--- config.mk ---
export PLATFORM = ihp-sg13g2
export DESIGN_NAME = timer_ctrl
export DESIGN_NICKNAME = d
export VERILOG_FILES = /design/src/rtl/timer_pkg.sv /design/src/rtl/timer_count_core.sv /design/src/rtl/timer_ctrl.sv
export SDC_FILE = /design/constraint.sdc
export NUM_CORES = 1
export LEC_CHECK = 0
export BUFFER_PORTS_ARGS = -buffer_cell sg13g2_buf_2
export CAP_MARGIN = 0
export CORE_MARGIN = 18
export CORE_UTILIZATION = 40
export CTS_BUF_LIST = sg13g2_buf_4 sg13g2_buf_8
export CTS_CLUSTER_SIZE = 8
export DETAILED_ROUTE_END_ITERATION = 6
export GPL_ROUTABILITY_DRIVEN = 0
export SYNTH_ARGS = -nofsm -noshare
export SYNTH_HDL_FRONTEND = slang
export SYNTH_HIERARCHICAL = 1
export SYNTH_SLANG_ARGS = --single-unit
--- constraint.sdc ---
create_clock -name clk -period 2 [get_ports clk]
set_input_delay 0.1 -clock clk [delete_from_list [all_inputs] [get_ports clk]]
set_output_delay 0.1 -clock clk [all_outputs]
set_load 0.02 [all_outputs]
--- src/rtl/timer_pkg.sv ---
// Shared definitions for the interval timer: state encoding, state type,
// default geometry and a small state-decoding helper.
package timer_pkg;

    // Default counter/period width and prescale ratio.
    localparam int DEFAULT_N        = 8;
    localparam int DEFAULT_PRESCALE = 4;

    // State encoding. The value 2'b11 is never entered and recovers to IDLE.
    localparam logic [1:0] ST_IDLE = 2'b00;
    localparam logic [1:0] ST_RUN  = 2'b01;
    localparam logic [1:0] ST_HOLD = 2'b10;

    typedef enum logic [1:0] {
        TIMER_IDLE = 2'b00,
        TIMER_RUN  = 2'b01,
        TIMER_HOLD = 2'b10
    } timer_state_e;

    // A timer is busy while it is counting or frozen mid-count.
    function automatic logic state_busy(input logic [1:0] st);
        return (st == ST_RUN) || (st == ST_HOLD);
    endfunction

endpackage

--- src/rtl/timer_count_core.sv ---
// Down-counting datapath for the interval timer. Priority of controls is
// clear > load > decrement. The zero flag reflects the registered value.
module timer_count_core
    import timer_pkg::*;
#(
    parameter int N = DEFAULT_N
) (
    input  logic         clk,
    input  logic         reset,
    input  logic         clr,
    input  logic         load,
    input  logic [N-1:0] load_val,
    input  logic         dec,
    output logic [N-1:0] count,
    output logic         zero
);

    logic [N-1:0] count_q;
    logic [N-1:0] count_d;

    // Next counter value from the clear/load/decrement controls.
    always_comb begin
        count_d = count_q;
        if (clr) begin
            count_d = '0;
        end else if (load) begin
            count_d = load_val;
        end else if (dec) begin
            count_d = count_q - N'(1);
        end
    end

    // Counter register with synchronous active-low reset.
    always_ff @(posedge clk) begin
        if (!reset) begin
            count_q <= '0;
        end else begin
            count_q <= count_d;
        end
    end

    assign count = count_q;
    assign zero  = (count_q == '0);

endmodule

--- src/rtl/timer_ctrl.sv ---
// Interval-timer controller: configuration handshake, IDLE/RUN/HOLD
// sequencing, expire pulse and sticky interrupt around timer_count_core.
// Optional feature macro: TIMER_CTRL_PRESCALE_EN -- when defined, ticks come
// from a divide-by-PRESCALE prescaler; otherwise every cycle is a tick.
module timer_ctrl
    import timer_pkg::*;
#(
    parameter int N        = DEFAULT_N,
    parameter int PRESCALE = DEFAULT_PRESCALE
) (
    input  logic         clk,
    input  logic         reset,
    input  logic         cfg_valid,
    output logic         cfg_ready,
    input  logic [N-1:0] cfg_period,
    input  logic         cfg_periodic,
    input  logic         start,
    input  logic         stop,
    input  logic         pause,
    input  logic         irq_ack,
    output logic         busy,
    output logic         expire,
    output logic         irq,
    output logic [N-1:0] count
);

    logic [1:0]   state_q, state_d;
    logic [N-1:0] period_q, period_d;
    logic         mode_q, mode_d;
    logic         expire_q, expire_d;
    logic         irq_q, irq_d;

    logic         core_clr;
    logic         core_load;
    logic         core_dec;
    logic         core_zero;
    logic         tick;

`ifdef TIMER_CTRL_PRESCALE_EN
    localparam int PW = (PRESCALE > 1) ? $clog2(PRESCALE) : 1;

    logic [PW-1:0] presc_q, presc_d;

    assign tick = (presc_q == PW'(PRESCALE - 1));

    // Prescaler: runs only in RUN, freezes in HOLD, sits at zero otherwise
    // so that every start begins a full prescale interval.
    always_comb begin
        presc_d = '0;
        if (!stop) begin
            if (state_q == ST_RUN) begin
                if (pause) begin
                    presc_d = presc_q;
                end else begin
                    presc_d = tick ? '0 : presc_q + PW'(1);
                end
            end else if (state_q == ST_HOLD) begin
                presc_d = presc_q;
            end
        end
    end

    // Prescaler register.
    always_ff @(posedge clk) begin
        if (!reset) begin
            presc_q <= '0;
        end else begin
            presc_q <= presc_d;
        end
    end
`else
    assign tick = 1'b1;
`endif

    // FSM, configuration latch, datapath controls, expire and irq.
    always_comb begin
        state_d   = state_q;
        period_d  = period_q;
        mode_d    = mode_q;
        expire_d  = 1'b0;
        core_clr  = 1'b0;
        core_load = 1'b0;
        core_dec  = 1'b0;

        case (state_q)
            ST_IDLE: begin
                // Handshake is independent of commands; a start in the same
                // cycle still loads the previously latched period.
                if (cfg_valid) begin
                    period_d = cfg_period;
                    mode_d   = cfg_periodic;
                end
                if (stop) begin
                    core_clr = 1'b1;
                end else if (!pause && start) begin
                    state_d   = ST_RUN;
                    core_load = 1'b1;
                end
            end
            ST_RUN: begin
                if (stop) begin
                    state_d  = ST_IDLE;
                    core_clr = 1'b1;
                end else if (pause) begin
                    state_d = ST_HOLD;
                end else if (tick) begin
                    if (core_zero) begin
                        expire_d = 1'b1;
                        if (mode_q) begin
                            core_load = 1'b1;
                        end else begin
                            state_d = ST_IDLE;
                        end
                    end else begin
                        core_dec = 1'b1;
                    end
                end
            end
            ST_HOLD: begin
                if (stop) begin
                    state_d  = ST_IDLE;
                    core_clr = 1'b1;
                end else if (!pause) begin
                    state_d = ST_RUN;
                end
            end
            default: begin
                state_d  = ST_IDLE;
                core_clr = 1'b1;
            end
        endcase

        // A new expiry wins over a coincident acknowledge.
        irq_d = expire_d ? 1'b1 : (irq_q & ~irq_ack);
    end

    // Control and configuration registers.
    always_ff @(posedge clk) begin
        if (!reset) begin
            state_q  <= ST_IDLE;
            period_q <= '0;
            mode_q   <= 1'b0;
            expire_q <= 1'b0;
            irq_q    <= 1'b0;
        end else begin
            state_q  <= state_d;
            period_q <= period_d;
            mode_q   <= mode_d;
            expire_q <= expire_d;
            irq_q    <= irq_d;
        end
    end

    timer_count_core #(
        .N (N)
    ) u_core (
        .clk      (clk),
        .reset    (reset),
        .clr      (core_clr),
        .load     (core_load),
        .load_val (period_q),
        .dec      (core_dec),
        .count    (count),
        .zero     (core_zero)
    );

    assign cfg_ready = (state_q == ST_IDLE);
    assign busy      = state_busy(state_q);
    assign expire    = expire_q;
    assign irq       = irq_q;

endmodule
==> metrics.yaml, run 1 <==
status: "completed"
stdcell_area_mm2: 0.002538
ir_worst_vdd_mv: 4.610
synthMuxAreaShare: 0.008673
synth_comb_area_leader: "simple AND/OR/NAND/NOR gates"
crit_fanout: 7
synth-main-ff-cell: "dfrbpq_1"
grt_max_degree: 9
first_pass_iters: 6
die_h_um: 108.3
internal_power_mw: 0.7750
synth_compound_area_frac: 0.1526
r2r_slack_ns: 0.29
routed-wl-metal3_um: 1653
clkSinkCount: 21
cts_tree: "built"
synth_area_leaders: "dfrbpq_1, a21oi_1, o21ai_1"
fin_crit_sh: 0.8558
numCtsBuffers: 5
leakagePower_nw: 155.5
fin_setup_tns_ns: 0
clock_latency_ns: 0.19
synth_top_area_cell: "dfrbpq_1"
rr_startpoint: "u_core/count[0]"
p_clk_frac: 0.190
rows: 18
grt_overflow: 0
fin_skew_ns: 0.002367
cts_resized: 0
cts_hold_buf: 0
syn_inst: 128
initial_core_util: 0.4270
route.vias.total: 990
die_area_mm2: 0.01173
drv_fanout: 0
first_global_vias: 968
swShare: 0.2089
critPathKind: "flip-flop to flip-flop"
num_antenna_cells: 0
highest_layer: "Metal5"
num_tap_cells: 0
syn_area_per_cell_um2: 16.34
critPathCapture: "u_core/count[3]"
drive_above_1_share: 0.2065
path_clk_slew_ns: 0.04
ys_seq_area_frac: 0.4918
synthesis.area_mm2: 0.002092
grtUsageTotal: 0.04544
cts_setup_buffers: 0
metal4WireLength_um: 50
worst_pin_slew_ns: 0.3461
ys_seq_elements: 21
reg2reg_to: "u_core/count[3]"
synth.cells.most_frequent: "a21oi_1, dfrbpq_1, nand2_1"
combPwrFrac: 0.167
multi_input_area_um2: 934.4
portBuffers: 27
cts_root_buf: "buf_4"
area_delta_synth_final_pct: 21.34
final.min_clock_period_ns: 1.712
p_switching_mw: 0.2047
wl_metal2_um: 1915
fin_nets: 199
reg2reg_depth: 10
grt_pass1_wl_um: 5889
fillers: 303
seqPwrFrac: 0.643
drv_cap: 0
synth_top_area_frac: 0.4918
dp_hpwl_um: 3023
chipWidth_um: 108.3
worstPathArrival_ns: 1.78
rsz0062_at_grt: "no"
num_io_pins: 28
min_path_type: "input port to flip-flop"
worstSetupStartpointType: "flip-flop"
drtIter0Drc: 37
antenna_found_initial: 0
setup_viol: 0
place_area_mm2: 0.002449
power_density_mw_per_mm2: 386.0
worstSetupEndpointType: "flip-flop"
clk_path_buf_depth: 2
hold_violations: 0
worst_ep_required_time_ns: 2.07
final_antenna_net_count: 0
coreArea_mm2: 0.004899
drv_slew: 0
synth-simple-area-share: 0.2368
hold-worst-slack_ns: 0.08681
slew_headroom: 0.8620
wl_um: 3650
route.detailed.drc: 0
synthDistinctLibCells: 31
post_drt_wl_per_cell_um: 19.84
htreeDepth: 2
fmax_ghz: 0.5843
via_per_inst: 5.380
yosysWarningCount: 4
synth-xor-area-share: 0.04857
critPathLaunch: "u_core/count[0]"
regArea_mm2: 0.001029
## sequential cells by signal (all words and copies together) (netlist names)
name / count
period_q: 8
u_core/count: 8
state_q: 2
expire: 1
irq: 1
mode_q: 1
## worst max-delay path, cell delays in order, from the launching register on
cell,delay [ns]
dfrbpq_1,0.22
nor4_2,0.17
and3_1,0.20
inv_1,0.04
nor4_1,0.27
a22oi_1,0.14
inv_1,0.12
inv_1,0.12
buf_1,0.15
o21ai_1,0.11
a21oi_1,0.04
## placed cells by master (no fill, tap or decap), types with 2 or more instances in the layout
cell	Yosys	layout
tiehi	2	21
buf_2	1	27
xnor2_1	6	6
nor4_2	2	2
dfrbpq_1	21	21
nand3_1	9	9
a21oi_1	21	21
nand2_1	12	12
o21ai_1	10	10
buf_1	3	7
inv_1	7	10
nand2b_1	4	4
nand2b_2	2	2
nor4_1	3	3
nor3_1	4	4
buf_4	0	5
nor2b_1	2	2
nor2_1	5	5
## how the worst min path moves through the flow
stage / startpoint / end / slack, ns / cells past startpoint
5_1_grt: cfg_periodic / mode_q / 0.07 / 3
3_3_place_gp: cfg_period[6] / period_q[6] / 0.28 / 3
4_1_cts: cfg_periodic / mode_q / 0.08 / 3
3_5_place_dp: cfg_periodic / mode_q / 0.28 / 3
2_1_floorplan: reset / expire / 0.19 / 1
6_report: cfg_period[6] / period_q[6] / 0.09 / 3
## logic make-up after synthesis
group	count (synthesis)
AOI/OAI and AO/OA	34
xor gates and xnor gates	7
buffers and inverters	12
DFF	21
muxes	1
other	2
and+or+nand+nor	51
## area by class of cell
cell class                      instances  area share
Inverter                                7     0.01501
Tie cell                               21     0.06004
Multi-Input combinational cell         93      0.3681
Sequential cell                        21      0.4053
Clock inverter                          3    0.006433
Timing Repair Buffer                   34      0.1165
Clock buffer                            5     0.02859
## per-layer routing
layer	vias to the layer above	global-route usage
Metal5	-	0
Metal4	3	0
Metal3	13	0.07455
Metal2	422	0.1119
Metal1	552	-
## power groups by stage
| stage | logic [mW] | registers, mW | clock network [mW] |
|---|---|---|---|
| floorplan | 0.135 | 0.637 | 0 |
| CTS | 0.164 | 0.630 | 0.196 |
| global route | 0.182 | 0.633 | 0.214 |
| detailed placement | 0.163 | 0.638 | 0 |
| finish | 0.163 | 0.630 | 0.186 |
| global placement | 0.161 | 0.636 | 0 |
## metrics by stage
step / std cells / utilization / setup WS (ns) / total power [mW]
5_1_grt: 184 / 0.5181 / 0.1344 / 1.029
2_1_floorplan: 147 / - / 0.5094 / 0.7716
6_report: 184 / 0.5181 / 0.2884 / 0.9799
4_1_cts: 184 / 0.5181 / 0.2946 / 0.9906
3_3_place_gp: 176 / 0.5000 / 0.3995 / 0.7967
3_5_place_dp: 176 / 0.5000 / 0.3140 / 0.8005
Power figures use the tool's default switching activity.
==> inputs of run 2 (changes only) <==
MAX_ROUTING_LAYER = Metal4   (was unset)
clock period = 1.8 ns   (was 2 ns; I/O delays follow)
==> run 2 against run 1 <==
  * Register-to-register slack worse by 0.12 ns
  * Core utilization is 0.26 points higher
  * Routed wire length increased by 2.9%
==> metrics.yaml, run 2 (synthesis gave the netlist of run 1 again) <==
initial_core_util: 0.4270  # unchanged
setup_viol: 0  # unchanged
first_global_vias: 1019  # was 968
drtIter0Drc: 73  # was 37
cts_tree: "built"  # unchanged
fin_skew_ns: 0.007701  # was 0.002367 ns
numCtsBuffers: 5  # unchanged
min_path_cells: 3  # unchanged
slew_headroom: 0.8479  # was 0.8620
fin_setup_tns_ns: 0  # unchanged
chipWidth_um: 108.3  # unchanged
die_area_mm2: 0.01173  # unchanged
path_clk_slew_ns: 0.05  # was 0.04 ns
num_tap_cells: 0  # unchanged
grt_pass1_wl_um: 5968  # was 5889 um
rows: 18  # unchanged
ir_worst_vdd_mv: 4.034  # was 4.610 mV
grtUsageTotal: 0.06416  # was 0.04544
drv_slew: 0  # unchanged
crit_fanout: 7  # unchanged
drv_fanout: 0  # unchanged
num_antenna_cells: 0  # unchanged
die_h_um: 108.3  # unchanged
crit_top_cell: "inv_1"  # unchanged
cts_hold_buf: 0  # unchanged
cpPeakStageDelay_ns: 0.23  # was 0.27 ns
reg2reg_depth: 10  # unchanged
rsz0062_at_grt: "no"  # unchanged
worstPathArrival_ns: 1.70  # was 1.78 ns
leakagePower_nw: 158.0  # was 155.5 nW
grt_overflow: 0  # unchanged
clk_path_buf_depth: 2  # unchanged
dp_hpwl_um: 3051  # was 3023 um
path_cells: "nor4_2 > and3_1 > inv_1 > nor4_2 > a22oi_1 > inv_1 > inv_1 > buf_2 > o21ai_1 > a21oi_1"  # was nor4_2 > and3_1 > inv_1 > nor4_1 > a22oi_1 > inv_1 > inv_1 > buf_1 > o21ai_1 > a21oi_1
power_density_mw_per_mm2: 430.4  # was 386.0 mW/mm2
worst_pin_slew_ns: 0.3813  # was 0.3461 ns
hold_violations: 0  # unchanged
route.detailed.drc: 0  # unchanged
grt_max_degree: 9  # unchanged
hold_start: "cfg_period[7]"  # was cfg_period[6]
fin_nets: 199  # unchanged
first_pass_iters: 4  # was 6
post_drt_wl_per_cell_um: 20.41  # was 19.84 um
area_delta_synth_final_pct: 21.94  # was 21.34%
portBuffers: 27  # unchanged
cts_root_buf: "buf_4"  # unchanged
min_path_type: "input port to flip-flop"  # unchanged
clock_latency_ns: 0.19  # about the same
fmax_ghz: 0.6147  # was 0.5843 GHz
coreArea_mm2: 0.004899  # unchanged
metal4WireLength_um: 124  # was 50 um
worstSetupEndpointType: "flip-flop"  # unchanged
route.vias.total: 1018  # was 990
wl_metal2_um: 1914  # was 1915 um
r2r_slack_ns: 0.17  # was 0.29 ns
drive_above_1_share: 0.2174  # was 0.2065
layout_common_cells: "buf_2, a21oi_1, dfrbpq_1, tiehi, nand2_1"  # unchanged
antenna_found_initial: 0  # unchanged
final_antenna_net_count: 0  # unchanged
worstSetupStartpointType: "flip-flop"  # unchanged
via_per_inst: 5.533  # was 5.380
slowest_stage: "dfrbpq_1"  # was nor4_1
routed-wl-metal3_um: 1717  # was 1653 um
status: "completed"  # unchanged
clkSinkCount: 21  # unchanged
wl_um: 3755  # was 3650 um
hold-worst-slack_ns: 0.06805  # was 0.08681 ns
worst_ep_required_time_ns: 1.87  # was 2.07 ns
drv_cap: 0  # unchanged
holdPathEnd: "period_q[7]"  # was period_q[6]
reg2reg_to: "u_core/count[5]"  # was u_core/count[3]
critPathKind: "flip-flop to flip-flop"  # unchanged
rr_startpoint: "u_core/count[0]"  # unchanged
htreeDepth: 2  # unchanged
final.min_clock_period_ns: 1.627  # was 1.712 ns
final_common_cell: "buf_2"  # unchanged
num_io_pins: 28  # unchanged
fin_crit_sh: 0.9038  # was 0.8558
-- run 2: changes by cell type in the layout (fill, tap and decap cells not counted) --
cell    delta
nor4_1     -1
buf_1      -1
buf_2      +1
nor4_2     +1
-- run 2: worst max-delay path by stage --
stage,start,end,cells after the start
floorplan,u_core/count[2],u_core/count[0],10
global placement,u_core/count[6],u_core/count[4],10
detailed placement,u_core/count[2],u_core/count[5],10
CTS,u_core/count[2],u_core/count[5],10
global route,u_core/count[0],u_core/count[5],10
finish,u_core/count[0],u_core/count[5],10
-- run 2: metal layers --
metal | track usage | vias to the layer above | share of wire
Metal4 | 0 | 0 | 0.033
Metal5 | - | - | 0
Metal3 | 0.07545 | 24 | 0.46
Metal2 | 0.1131 | 446 | 0.51
Metal1 | - | 548 | -
-- run 2: worst max-delay path, delay by kind of cell, from the launching register on --
family | cells | cell delay [ns]
simple gates | 3 | 0.58
buf+inv | 4 | 0.43
compound gates | 3 | 0.28
flops | 1 | 0.23
-- run 2: area by class of cell --
| type | count | area [um2] |
|---|---|---|
| sequential | 21 | 1029 |
| multi-input combinational | 93 | 945.3 |
| clock inverter | 3 | 16.33 |
| clock buffer | 5 | 72.58 |
| fill | 283 | 2348 |
| timing repair buffer | 34 | 297.6 |
| inverter | 7 | 38.10 |
| tie | 21 | 152.4 |
-- run 2: power breakdown --
part / switching [mW] / internal, mW
clock network: 0.105 / 0.107
registers: 0.0181 / 0.681
logic: 0.113 / 0.0739
total: 0.236 / 0.862
-- run 2: timing repair --
item,CTS,global route
setup buffers,0,0
resized for setup,0,1
setup endpoints to repair,0,4
-- run 2: through the flow --
| step | instances | power, mW | util | setup slack, ns | cell area (um2) |
|---|---|---|---|---|---|
| floorplan | 147 | 0.8573 | - | 0.3094 | 2230 |
| global placement | 176 | 0.8852 | 0.5004 | 0.2369 | 2451 |
| detailed placement | 176 | 0.8912 | 0.5004 | 0.09490 | 2451 |
| CTS | 184 | 1.105 | 0.5185 | 0.07891 | 2540 |
| global route | 184 | 1.147 | 0.5207 | 0.01543 | 2551 |
| finish | 184 | 1.098 | 0.5207 | 0.1733 | 2551 |
==> inputs of run 3 (changes only) <==
==> constraint.sdc (replaced) <==
create_clock -name clk -period 1.9 [get_ports clk]
set_input_delay 0.095 -clock clk [delete_from_list [all_inputs] [get_ports clk]]
set_output_delay 0.095 -clock clk [all_outputs]
set_load 0.01 [all_outputs]
==> run 3 against run 2 <==
  * First-iteration DRC count down 66%
  * Worst setup slack lost 0.0090 ns
  * Largest power group unchanged
  * Critical endpoint is now u_core/count[3]
  * Routed wire length decreased by 1.7%
  * Critical path depth unchanged
  * Die area did not move
==> metrics.yaml, run 3 (synthesis gave the netlist of run 1 again) <==
fin_nets: 199  # unchanged
status: "completed"  # unchanged
antenna_found_initial: 0  # unchanged
clkSinkCount: 21  # unchanged
final.min_clock_period_ns: 1.736  # was 1.627 ns
clk_path_buf_depth: 2  # unchanged
area_delta_synth_final_pct: 21.34  # was 21.94%
fin_skew_ns: 0.003929  # was 0.007701 ns
setup_viol: 0  # unchanged
crit_top_cell: "inv_1"  # unchanged
drv_cap: 0  # unchanged
dp_hpwl_um: 3004  # was 3051 um
drtIter0Drc: 25  # was 73
worstSetupStartpointType: "flip-flop"  # unchanged
p_switching_mw: 0.2133  # was 0.2361 mW
worstPathArrival_ns: 1.81  # was 1.70 ns
fin_crit_sh: 0.9135  # was 0.9038
critPathLaunch: "u_core/count[0]"  # unchanged
final_antenna_net_count: 0  # unchanged
route.vias.total: 1014  # was 1018
worst_pin_slew_ns: 0.3294  # was 0.3813 ns
cts_hold_buf: 0  # unchanged
coreArea_mm2: 0.004899  # unchanged
reg2reg_depth: 10  # unchanged
crit_family: "simple AND/OR/NAND/NOR gates"  # unchanged
crit_fanout: 7  # unchanged
reg2reg_to: "u_core/count[3]"  # was u_core/count[5]
utilization: 0.5181  # was 0.5207
slowest_stage: "nor4_1"  # was dfrbpq_1
grt_max_degree: 9  # unchanged
die_area_mm2: 0.01173  # unchanged
layout.cells.non_filler: 184  # unchanged
internal_power_mw: 0.8156  # was 0.8618 mW
path_cells: "nor4_2 > and3_1 > inv_1 > nor4_1 > a22oi_1 > inv_1 > inv_1 > buf_1 > o21ai_1 > a21oi_1"  # was nor4_2 > and3_1 > inv_1 > nor4_2 > a22oi_1 > inv_1 > inv_1 > buf_2 > o21ai_1 > a21oi_1
holdPathEnd: "period_q[1]"  # was period_q[7]
regArea_mm2: 0.001029  # unchanged
min_path_cells: 3  # unchanged
initial_core_util: 0.4270  # unchanged
portBuffers: 27  # unchanged
grt_pass1_wl_um: 5904  # was 5968 um
seqPwrFrac: 0.644  # was 0.636
r2r_slack_ns: 0.16  # was 0.17 ns
final_common_cell: "buf_2"  # unchanged
num_io_pins: 28  # unchanged
min_path_type: "input port to flip-flop"  # unchanged
hold_violations: 0  # unchanged
rows: 18  # unchanged
rr_startpoint: "u_core/count[0]"  # unchanged
power_density_mw_per_mm2: 405.4  # was 430.4 mW/mm2
num_tap_cells: 0  # unchanged
clock_latency_ns: 0.19  # about the same
cts_setup_buffers: 0  # unchanged
critPathKind: "flip-flop to flip-flop"  # unchanged
p_clk_frac: 0.195  # was 0.194
numCtsBuffers: 5  # unchanged
worst_ep_required_time_ns: 1.97  # was 1.87 ns
leakagePower_nw: 154.7  # was 158.0 nW
dpl.cell_count: 176  # unchanged
wl_um: 3690  # was 3755 um
via_per_inst: 5.511  # was 5.533
htreeDepth: 2  # unchanged
crit_buf_inv: 4  # unchanged
cpPeakStageDelay_ns: 0.27  # was 0.23 ns
combPwrFrac: 0.161  # was 0.170
rsz0062_at_grt: "no"  # unchanged
swShare: 0.2073  # was 0.2150
cts_tree: "built"  # unchanged
first_global_vias: 1008  # was 1019
fin_setup_tns_ns: 0  # unchanged
multi_input_area_um2: 934.4  # was 945.3 um2
path_clk_slew_ns: 0.04  # was 0.05 ns
post_drt_wl_per_cell_um: 20.05  # was 20.41 um
cts_root_buf: "buf_4"  # unchanged
power_mw: 1.029  # was 1.098 mW
worstSetupEndpointType: "flip-flop"  # unchanged
drive_above_1_share: 0.2065  # was 0.2174
cts_resized: 0  # unchanged
first_pass_iters: 4  # unchanged
fillers: 301  # was 283
hold_start: "cfg_period[1]"  # was cfg_period[7]
route.detailed.drc: 0  # unchanged
layout_common_cells: "buf_2, a21oi_1, dfrbpq_1, tiehi, nand2_1"  # unchanged
fmax_ghz: 0.5761  # was 0.6147 GHz
drv_fanout: 0  # unchanged
ir_worst_vdd_mv: 3.308  # was 4.034 mV
drv_slew: 0  # unchanged
grtUsageTotal: 0.06379  # was 0.06416
slew_headroom: 0.8686  # was 0.8479
chipWidth_um: 108.3  # unchanged
num_antenna_cells: 0  # unchanged
grt_overflow: 0  # unchanged
die_h_um: 108.3  # unchanged
[run 3: layout make-up]
cell class                 instances  area share
multi-input combinational         93      0.3681
clock buffer                       5     0.02859
sequential                        21      0.4053
clock inverter                     3    0.006433
timing repair buffer              34      0.1165
inverter                           7     0.01501
tie                               21     0.06004
[run 3: worst max path at each step]
stage / cells past startpoint / to
floorplan: 10 / u_core/count[0]
global placement: 10 / u_core/count[4]
detailed placement: 10 / u_core/count[3]
CTS: 10 / u_core/count[3]
global route: 10 / u_core/count[3]
finish: 10 / u_core/count[3]
[run 3: per-layer routing]
metal / GRT usage / wire length (um) / vias to the layer above
Metal5: - / 0 / -
Metal3: 0.07545 / 1721 / 14
Metal4: 0 / 52 / 0
Metal2: 0.1119 / 1916 / 449
Metal1: - / - / 551
[run 3: power by group through the flow]
stage	logic, mW	registers, mW	clock network, mW
floorplan	0.137	0.667	0
global placement	0.161	0.669	0
detailed placement	0.163	0.671	0
CTS	0.164	0.664	0.208
global route	0.183	0.666	0.226
finish	0.165	0.663	0.201
[run 3: stage by stage]
stage | area [um2] | setup WS (ns) | hold slack (ns)
after floorplan | 2230 | 0.4423 | 0.1815
after global placement | 2449 | 0.2995 | 0.2727
after detailed placement | 2449 | 0.2280 | 0.2753
after CTS | 2538 | 0.2020 | 0.06895
after global routing | 2538 | 0.04663 | 0.07026
final | 2538 | 0.1643 | 0.07817
[run 3: worst min-delay path: cells and delay by family]
| family | cells | cell delay (ns) |
|---|---|---|
| buf+inv | 1 | 0.06 |
| simple gates | 1 | 0.03 |
| compound gates | 1 | 0.05 |
